File: config.mk
export PLATFORM = asap7
export DESIGN_NAME = alu
export DESIGN_NICKNAME = d
export VERILOG_FILES = /design/src/rtl/alu.sv
export SDC_FILE = /design/constraint.sdc
export NUM_CORES = 1
export LEC_CHECK = 0
export ABC_AREA = 1
export BUFFER_PORTS_ARGS = -buffer_cell BUFx2_ASAP7_75t_R
export CORE_MARGIN = 1.2
export CORE_UTILIZATION = 55
export CORNER = WC
export CTS_CLUSTER_DIAMETER = 5
export DETAILED_ROUTE_END_ITERATION = 8
export PLACE_DENSITY = 0.77
export SYNTH_ARGS = -nofsm -noshare
export SYNTH_HDL_FRONTEND = slang
export SYNTH_SLANG_ARGS = --single-unit
File: constraint.sdc
# times in ps, capacitances in fF
create_clock -name clk -period 590 [get_ports clk]
set_input_delay 29.5 -clock clk [delete_from_list [all_inputs] [get_ports clk]]
set_output_delay 29.5 -clock clk [all_outputs]
set_load 5 [all_outputs]
File: src/rtl/alu.sv
// 32-bit MIPS-style EX-stage ALU with registered result, zero and overflow flags.
// One clock of latency; a new operation is accepted on every rising edge.
module alu #(
    parameter int WIDTH = 32
) (
    input  logic             clk,
    input  logic             reset,
    input  logic [WIDTH-1:0] rsdata,
    input  logic [WIDTH-1:0] rtdataOrextimm,
    input  logic [3:0]       ALUctrl,
    output logic [WIDTH-1:0] ALUResult,
    output logic             zero,
    output logic             overflow
);

    localparam logic [3:0] OP_AND = 4'b0000;
    localparam logic [3:0] OP_OR  = 4'b0001;
    localparam logic [3:0] OP_ADD = 4'b0010;
    localparam logic [3:0] OP_SUB = 4'b0110;
    localparam logic [3:0] OP_SLT = 4'b0111;
    localparam logic [3:0] OP_NOR = 4'b1100;

    logic [WIDTH-1:0] a;
    logic [WIDTH-1:0] b;
    logic [WIDTH-1:0] sum;
    logic [WIDTH-1:0] diff;
    logic             a_s;
    logic             b_s;
    logic             add_ovf;
    logic             sub_ovf;
    logic             slt;

    logic [WIDTH-1:0] result_d;
    logic [WIDTH-1:0] result_q;
    logic             zero_d;
    logic             zero_q;
    logic             ovf_d;
    logic             ovf_q;

    assign a    = rsdata;
    assign b    = rtdataOrextimm;
    assign sum  = a + b;
    assign diff = a - b;
    assign a_s  = a[WIDTH-1];
    assign b_s  = b[WIDTH-1];

    assign add_ovf = (a_s == b_s) && (sum[WIDTH-1] != a_s);
    assign sub_ovf = (a_s != b_s) && (diff[WIDTH-1] != a_s);

    // Differing signs decide the order directly, so an overflowing
    // subtraction can never corrupt the comparison.
    assign slt = (a_s != b_s) ? a_s : diff[WIDTH-1];

    always_comb begin
        result_d = '0;
        ovf_d    = 1'b0;
        case (ALUctrl)
            OP_AND: result_d = a & b;
            OP_OR:  result_d = a | b;
            OP_ADD: begin
                result_d = sum;
                ovf_d    = add_ovf;
            end
            OP_SUB: begin
                result_d = diff;
                ovf_d    = sub_ovf;
            end
            OP_SLT: result_d = {{(WIDTH-1){1'b0}}, slt};
            OP_NOR: result_d = ~(a | b);
            default: begin
                result_d = '0;
                ovf_d    = 1'b0;
            end
        endcase
        zero_d = (result_d == '0);
    end

    always_ff @(posedge clk or posedge reset) begin
        if (reset) begin
            result_q <= '0;
            zero_q   <= 1'b1;
            ovf_q    <= 1'b0;
        end else begin
            result_q <= result_d;
            zero_q   <= zero_d;
            ovf_q    <= ovf_d;
        end
    end

    assign ALUResult = result_q;
    assign zero      = zero_q;
    assign overflow  = ovf_q;

endmodule

==> metrics, run 1 <==
setup TNS=0 ps; total grt overflow=0; router iterations before antenna repair=4; Hold Violations, Final=1; Setup Viol. Count Final=0; minimum clock period=around 480 ps; FILL cells=around 1,400; die height=approximately 17 µm; vias in the first global route=slightly above 9,000; setup bufs post-CTS=0; post-route cell area=136.0 µm²; RSZ-0062 raised after global routing=no; Crit Path Class=in2reg; M3 WL=1.487 mm; H-tree Lvls=2; max-slew violations=0; core box area=~220 µm²; die area=~300 µm²; Initial DRC Count=between 100 and 150; die width=between 15 and 20 µm; FF+latch area=roughly 13 µm²; clk buf depth=2; clk slew on worst S/H paths=between 20 and 30 ps; placed inst area=around 140 µm²; pin count of the biggest net entering global routing=35; asr flop ratio synth=100.0%; maximum VDD drop=1.115 mV; Mapped Area=between 100 and 150 µm²; row count=55; DRC violations left=0; area growth from synthesis to final layout=9.815%; M4 WL=431 µm; share of cells above drive strength 1=23.49%; sequential-to-total area share from yosys stat=between 10% and 20%; Tightest Pin Transition=between 200 and 250 ps; CTS Buf Count=5; final hold slack=-1.287 ps; Initial Util=between 50% and 60%; drt wl/cell=approximately 2.1 µm; antenna cell count=0; register bit total from synthesis=34; GPL Wtd Cong=between 0.6 and 0.7; Via density=between 7 and 8; Port Buffers=just over 100; Final period util=between 80% and 90%; HPWL after DPL=approximately 2.8 mm; prevailing post-synth register cell=DFFASRHQNx1; CTS resizes=0; routed vias=approximately 10,000; CP startpoint kind=input port; first-pass GRT wire length=4.755 mm; Leak Pwr=around 1400 nW; Synth Warn #=1; I/O pins=between 100 and 150; commonest non-fill, non-tap cell in the layout=INVx1; failing checks=negative hold slack; DRT Wirelength=~3.1 mm; PD cells=~2100 nW/µm²; CTS Sinks=34; f_max=between 2000 and 2500 MHz; Post-Syn Area per Cell=approximately 0.10 µm²; Root Driver=BUFx4; Critical Path RT=approximately 660 ps; Post-CTS Hold Buffers=0; M2 wire length=1.061 mm; CTS tree=built; Mapped Cells=roughly 1,200; Max-Cap Viols=0; crit path DAT=~550 ps; most frequent cells in the layout=235 x INVx1, 175 x NOR2x1, 170 x NAND2x1, 154 x OAI21x1, 134 x AOI21x1; Worst Path Max Fanout=3; Hold/Removal Path Class=in2async; multi-input logic area=around 100 µm²; Final nets=1,429; Netlist cell types=about 40; GRT Overall Usage=between 10 and 15%; Final ANT Viol Nets=0; Rel. slew slack=32.29%; crit end category=register; status=finished with violations
-- final timing paths --
path / startpoint / to / cells after the start
worst max-delay path: rsdata[0] / zero$_DFF_PP1_ / 17
worst min-delay path: reset / ALUResult[3]$_DFF_PP0_ / 2
max in group asynchronous: reset / zero$_DFF_PP1_ / 2
min in group clk: rsdata[31] / overflow$_DFF_PP0_ / 3
-- cell usage after synthesis (2+ instances only) --
| cell type | number | area share [%] |
|---|---|---|
| NOR2x2 | 7 | 0.82 |
| OR2x2 | 13 | 0.92 |
| AOI21x1 | 134 | 13 |
| OR3x1 | 8 | 0.56 |
| NAND2x2 | 7 | 0.82 |
| BUFx6f | 4 | 0.47 |
| OA221x2 | 3 | 0.56 |
| BUFx3 | 4 | 0.28 |
| OR4x1 | 2 | 0.16 |
| INVx1 | 237 | 8.4 |
| AND2x2 | 75 | 5.3 |
| XNOR2x2 | 19 | 2.5 |
| AO21x1 | 32 | 2.3 |
| AO32x1 | 4 | 0.38 |
| INVx2 | 5 | 0.24 |
| NOR2x1 | 175 | 12 |
| NAND2x1 | 170 | 12 |
| XOR2x2 | 35 | 4.5 |
| AO22x1 | 3 | 0.32 |
| MAJx2 | 6 | 0.64 |
| NAND3x1 | 13 | 1.7 |
| OA21x2 | 13 | 1.1 |
| AO221x1 | 11 | 1.3 |
| BUFx2 | 11 | 0.65 |
| AND3x1 | 10 | 0.71 |
| DFFASRHQNx1 | 34 | 10 |
| NOR3x1 | 7 | 0.91 |
| OAI21x1 | 154 | 14 |
| FAx1 | 2 | 0.33 |
| XNOR2x1 | 5 | 0.71 |
| AOI221x1 | 3 | 0.49 |
| OA211x2 | 2 | 0.19 |
-- cell families after synthesis --
family | share of synthesized area (%)
and+or+nand+nor | 36.45
adders and majority gates | 0.9650
AOI/OAI and AO/OA | 34.00
buffers and inverters | 10.31
DFF | 10.40
other | 0.03531
xor gates and xnor gates | 7.838
-- cell type report --
cell class                 instances  area share, %
clock buffer                       7         0.4823
clock inverter                     1        0.05358
inverter                         242          7.856
multi-input combinational        919          72.17
sequential                        34          9.474
tap                              110          2.358
tie                               34          1.093
timing repair buffer             121          6.516
-- sequential cells by signal (all words and copies together), names as in the netlist --
name	flops
ALUResult	32
overflow	1
zero	1
-- routing by layer --
metal | share of wire [%] | vias up | global-route usage (%)
M7 | 0 | - | 0
M6 | 0 | 0 | 0
M5 | 3.9 | 2 | 3.153
M4 | 14 | 94 | 3.557
M3 | 48 | 670 | 25.19
M2 | 34 | 5438 | 28.21
M1 | - | 4081 | -
-- through the flow --
| stage | util, % | worst slack (ps) | hold slack [ps] | total power, W | cells |
|---|---|---|---|---|---|
| finish | 61.25 | 108.3 | -1.287 | 0.0002908 | 1468 |
| CTS | 61.25 | 112.6 | 1.005 | 0.0002900 | 1468 |
| floorplan | - | 105.6 | 74.58 | 0.0002199 | 1250 |
| global placement | 60.92 | 34.45 | 90.86 | 0.0002575 | 1460 |
| global route | 61.25 | 89.30 | 4.787 | 0.0003026 | 1468 |
| detailed placement | 60.92 | 29.50 | 91.23 | 0.0002592 | 1460 |
-- report_power, final --
| part | leakage [nW] | switching (W) | internal, W |
|---|---|---|---|
| sequential | 69.5 | 0.00000120 | 0.0000420 |
| clock | 11.2 | 0.0000158 | 0.0000150 |
| combinational | 1280 | 0.000139 | 0.0000760 |
| total | 1360 | 0.000156 | 0.000133 |
-- worst max-delay path, cell delays in order --
cell and delay (ps):
BUFx2 29, INVx1 17, NAND2x1 20, INVx1 22
FAx1 40, NAND2x1 51, NOR3x1 47, OAI21x1 43
NAND2x1 27, XOR2x2 54, AOI21x1 24, NAND2x2 34
NOR2x2 21, NAND2x1 24, NOR2x1 20, NAND2x1 22
NOR3x1 22
Note: power is estimated with default switching activity, not from simulation.
==> run 2: changes to the inputs <==
==> constraint.sdc (replaced) <==
# times in ps, capacitances in fF
create_clock -name clk -period 484 [get_ports clk]
set_input_delay 24.2 -clock clk [delete_from_list [all_inputs] [get_ports clk]]
set_output_delay 24.2 -clock clk [all_outputs]
set_load 5 [all_outputs]
==> run 2 against run 1 <==
Against the previous run:
- the flow now finishes without violations
- utilization rose by 11 points
- sequential power rose by 22%
- clock-buffer cell count shrank 2
- final area up 18%
- first-iteration DRC count is 23% higher
- largest cell class unchanged
- largest power group unchanged
==> metrics, run 2 (synthesis gave the netlist of run 1 again) <==
total grt overflow=0; CP bufs+invs=4; Crit Path Class=in2reg; die height=approximately 17 µm; crit end category=register; Worst Path Max Fanout=4; Setup Viol. Count Final=0; Post-CTS Hold Buffers=1; clk buf depth=2; RSZ-0062 raised after global routing=no; FILL cells=1,214; GRT Overall Usage=between 10% and 20%; DRC violations left=0; row count=55; CTS Sinks=34; die area=~300 µm²; first-pass GRT wire length=around 5.2 mm; HPWL after DPL=around 3 mm; delay-heaviest family, CP=compound AO/OA/AOI/OAI gates; Crit path top cell by count=AOI21x1; area growth from synthesis to final layout=29.89%; core box area=222.1 µm²; Max-Cap Viols=0; Clk pwr share=about a tenth; clk slew on worst S/H paths=between 30 and 40 ps; max-slew violations=0; Root Driver=BUFx4; Int Power=0.0002027 W; post-route cell area=160.9 µm²; critical-path cell list=BUFx2 -> INVx1 -> BUFx2 -> NOR2x1 -> AOI21x1 -> OAI21x1 -> INVx1 -> NAND2x1 -> AOI21x1 -> OAI21x1 -> OR2x2 -> AOI21x1 -> NAND3x1 -> NOR2x1 -> NAND2x1 -> NOR3x1; vias in the first global route=between 10,000 and 15,000; GPL Wtd Cong=around 0.64; status=finished clean; Initial DRC Count=164; pin count of the biggest net entering global routing=35; Final nets=~1,700; Leak Pwr=roughly 1800 nW; commonest non-fill, non-tap cell in the layout=BUFx2; Initial Util=55.77%; Hold Violations, Final=0; minimum clock period=~450 ps; final hold slack=between 10 and 15 ps; CP max stage cell=AOI21x1; CP startpoint kind=input port; I/O pins=approximately 100; PD cells=2555 nW/µm²; WHS Endpoint=overflow$_DFF_PP0_; Via density=between 6 and 7; overall power=just over 0.0004 W; routed vias=~12,000; router iterations before antenna repair=4; hold depth=3; crit path DAT=between 400 and 500 ps; Port Buffers=103; placed inst area=between 150 and 200 µm²; Rel. slew slack=33.89%; DRT Wirelength=around 3.3 mm; Net Sw Power=slightly above 0.0002 W; die width=~17 µm; maximum VDD drop=roughly 1.5 mV; worst stage delay on the critical path=approximately 42 ps; combinational share of power=about 78%; Tightest Pin Transition=between 200 and 250 ps; setup TNS=0 ps; CTS Buf Count=5; CTS resizes=0; Critical Path RT=535 ps; most frequent cells in the layout=350 x BUFx2, 235 x INVx1, 175 x NOR2x1, 170 x NAND2x1, 154 x OAI21x1; drt wl/cell=approximately 1.9 µm; H-tree Lvls=2; Min-Delay Startpoint=rtdataOrextimm[31]; Final ANT Viol Nets=0; Final period util=between 90% and 100%; Hold/Removal Path Class=in2reg; antenna cell count=0; sequential group share of total power=between 10% and 20%; f_max=approximately 2200 MHz; CTS tree=built; Largest register FFs=32; setup bufs post-CTS=0; Sw Ratio=between 50% and 60%; share of cells above drive strength 1=approximately 38%
==> run 2: cell count changes in the layout (fill, tap and decap cells not counted), sizes merged <==
cell / previous run / this run
INV: 243 / 245
BUF: 128 / 433
==> run 2: tightest hold or removal path: stages <==
cell and delay (ps):
BUFx2 29, AO21x1 31, AO32x1 29
==> run 2: final cells by class <==
cell class,count,area (µm²),share of cell area (%)
clock buffer,5,0.5103,0.3171
clock inverter,3,0.2479,0.1540
tap,110,3.208,1.993
sequential,34,12.89,8.009
timing repair buffer,428,33.71,20.95
tie,34,1.487,0.9242
multi-input combinational,919,98.18,61.01
inverter,242,10.69,6.641
==> run 2: power by group through the flow <==
stage / logic, W / registers, W / clock network (W)
after global routing: 0.000333 / 0.0000530 / 0.0000414
after CTS: 0.000317 / 0.0000527 / 0.0000394
after detailed placement: 0.000317 / 0.0000540 / 0
after floorplan: 0.000214 / 0.0000538 / 0
final: 0.000320 / 0.0000527 / 0.0000387
after global placement: 0.000312 / 0.0000539 / 0
==> run 2: how the worst max path moves through the flow <==
stage / from / endpoint / slack [ps] / cells past startpoint
6_report: rsdata[1] / zero$_DFF_PP1_ / 38 / 16
5_1_grt: rsdata[0] / zero$_DFF_PP1_ / 25 / 17
4_1_cts: rsdata[0] / zero$_DFF_PP1_ / 46 / 17
3_5_place_dp: rsdata[0] / zero$_DFF_PP1_ / -42 / 17
3_3_place_gp: rsdata[13] / zero$_DFF_PP1_ / -35 / 16
2_1_floorplan: rtdataOrextimm[9] / zero$_DFF_PP1_ / 5 / 15
==> run 2: routing by layer <==
layer,vias to the layer above,wire length [µm],global-route usage (%)
M2,6151,1081,30.70
M5,0,108,2.979
M3,794,1655,28.77
M4,101,487,2.255
M7,-,0,0
M6,0,0,0
M1,4693,-,-
==> run 2: metrics by stage <==
step | setup slack (ps) | std cells | utilization, %
floorplan | 4.939 | 1250 | -
global placement | -35.37 | 1766 | 72.07
detailed placement | -41.66 | 1766 | 72.07
CTS | 45.57 | 1775 | 72.45
global route | 24.53 | 1775 | 72.45
finish | 37.99 | 1775 | 72.45
==> run 3: changes to the inputs <==
--- a/config.mk
+++ b/config.mk
@@ -13,6 +13,7 @@
 export CTS_CLUSTER_DIAMETER = 5
 export DETAILED_ROUTE_END_ITERATION = 8
 export PLACE_DENSITY = 0.77
+export RECOVER_POWER = 100
 export SYNTH_ARGS = -nofsm -noshare
 export SYNTH_HDL_FRONTEND = slang
 export SYNTH_SLANG_ARGS = --single-unit
==> run 3 against run 2 <==
Against the previous run:
- the flow now finishes with violations (max-slew violations)
- sequential cell count unchanged
- combinational power about the same
- cell count stayed put
- fmax is 1.7% lower
- final area decreased by 0.12%
- utilization down 0.085 points
- sequential power hardly changed
- clock power is essentially flat
- total power shrank 0.13%
- sequential share of layout area is essentially flat
- critical path depth is 1 higher
- worst setup slack got worse by 7.8 ps
- largest power group unchanged
- highest routed layer unchanged
==> metrics, run 3 (synthesis gave the netlist of run 1 again) <==
router iterations before antenna repair=4; area growth from synthesis to final layout=29.74%; overall power=0.0004107 W; H-tree Lvls=2; antenna cell count=0; I/O pins=~100; Initial Util=55.77%; drt wl/cell=1.879 µm; Leak Pwr=approximately 1800 nW; M4 WL=490 µm; HPWL after DPL=about 3.1 mm; FILL cells=approximately 1,200; most frequent cells in the layout=355 x BUFx2, 236 x INVx1, 175 x NOR2x1, 171 x NAND2x1, 154 x OAI21x1; Final period util=93.76%; core box area=between 200 and 250 µm²; total grt overflow=0; routed vias=11,720; GRT Overall Usage=between 10 and 15%; Crit Path Class=in2reg; max-slew violations=35; Critical Path RT=556 ps; Rel. slew slack=-28.82%; Hold/Removal Path Class=in2reg; Final ANT Viol Nets=0; share of cells above drive strength 1=a little under two fifths; DRT Wirelength=around 3.3 mm; Tightest Pin Transition=~410 ps; Final nets=between 1,500 and 2,000; Worst Path Max Fanout=4; setup bufs post-CTS=0; setup TNS=0 ps; M3 WL=1.655 mm; M2 wire length=approximately 1.1 mm; row count=55; maximum VDD drop=1.451 mV; pin count of the biggest net entering global routing=35; Post-CTS Hold Buffers=1; die area=between 300 and 400 µm²; CP max stage cell=AOI21x1; Root Driver=BUFx4; PD cells=approximately 2600 nW/µm²; status=finished with violations; die height=approximately 17 µm; minimum clock period=453.8 ps; CP bufs+invs=5; failing checks=max-slew violations; GPL Wtd Cong=0.6382; clk slew on worst S/H paths=slightly above 30 ps; Largest register FFs=32; CTS Sinks=34; f_max=2204 MHz; Initial DRC Count=171; clk buf depth=2; DRC violations left=0; Hold Violations, Final=0; delay-heaviest family, CP=simple AND/OR/NAND/NOR gates; worst stage delay on the critical path=approximately 42 ps; crit path DAT=526 ps; CP startpoint kind=input port; die width=between 15 and 20 µm; crit end category=register; Via density=6.602; Setup Viol. Count Final=0; vias in the first global route=~11,000; Max-Cap Viols=0; critical-path cell list=BUFx2 -> INVx1 -> BUFx2 -> NOR2x1 -> AOI21x1 -> INVx1 -> NOR2x1 -> OAI21x1 -> AOI21x1 -> BUFx2 -> OAI21x1 -> NAND2x1 -> NOR2x2 -> NAND2x2 -> NOR2x1 -> NAND2x1 -> NOR3x1; CTS tree=built; Port Buffers=just over 100; CTS Buf Count=5; first-pass GRT wire length=roughly 5.2 mm; CTS resizes=0; commonest non-fill, non-tap cell in the layout=BUFx2; RSZ-0062 raised after global routing=no
run 3: changes by cell type in the layout (fill, tap and decap cells not counted):
cell     delta
BUFx2       +5
INVx1       +1
BUFx6f      -1
BUFx3       -5
NAND2x1     +1
BUFx4       +1
NAND2x2     -1
INVx2       -1
run 3: layer usage:
metal / up-vias / track usage, % / part of all wire (%)
M1: 4693 / - / -
M2: 6123 / 30.70 / 32
M3: 803 / 28.77 / 50
M4: 99 / 2.255 / 15
M5: 0 / 2.979 / 3.2
M6: 0 / 0 / 0
M7: - / 0 / 0
run 3: final timing paths:
path                                    start                endpoint  slack (ps)  cells after the start
worst min-delay path       rtdataOrextimm[31]      overflow$_DFF_PP0_          10                      3
worst max-delay path                rsdata[1]          zero$_DFF_PP1_          30                     17
max in group asynchronous               reset          zero$_DFF_PP1_         247                      3
min in group asynchronous               reset  ALUResult[3]$_DFF_PP0_          76                      3
run 3: worst min-delay path, delay by kind of cell:
family | cells | cell delay, ps
AOI/OAI and AO/OA | 2 | 60
buffers and inverters | 1 | 29
run 3: layout make-up:
| class | count | area (µm²) | share of cell area, % |
|---|---|---|---|
| clock buffers | 5 | 0.5103 | 0.3175 |
| clock inverters | 3 | 0.2479 | 0.1542 |
| inverters | 242 | 10.67 | 6.640 |
| multi-input cells | 919 | 98.12 | 61.05 |
| flip-flops and latches | 34 | 12.89 | 8.019 |
| well taps | 110 | 3.208 | 1.996 |
| tie cells | 34 | 1.487 | 0.9253 |
| repair buffers | 428 | 33.59 | 20.90 |
run 3: power by group:
| group | switching, W | total [W] | leakage, nW | internal (W) |
|---|---|---|---|---|
| combinational | 0.000183 | 0.000319 | 1700 | 0.000134 |
| sequential | 0.00000146 | 0.0000527 | 69.5 | 0.0000512 |
| clock | 0.0000218 | 0.0000387 | 12.1 | 0.0000169 |
run 3: per-stage QoR:
step	worst slack [ps]	util (%)	instances	hold slack (ps)	instance area, µm²
after global routing	14.79	72.36	1775	7.281	160.7
after CTS	45.57	72.45	1775	7.067	160.9
final	30.20	72.36	1775	10.10	160.7
after floorplan	4.939	-	1250	69.28	125.3
after global placement	-35.37	72.07	1766	83.69	160.1
after detailed placement	-41.66	72.07	1766	84.89	160.1
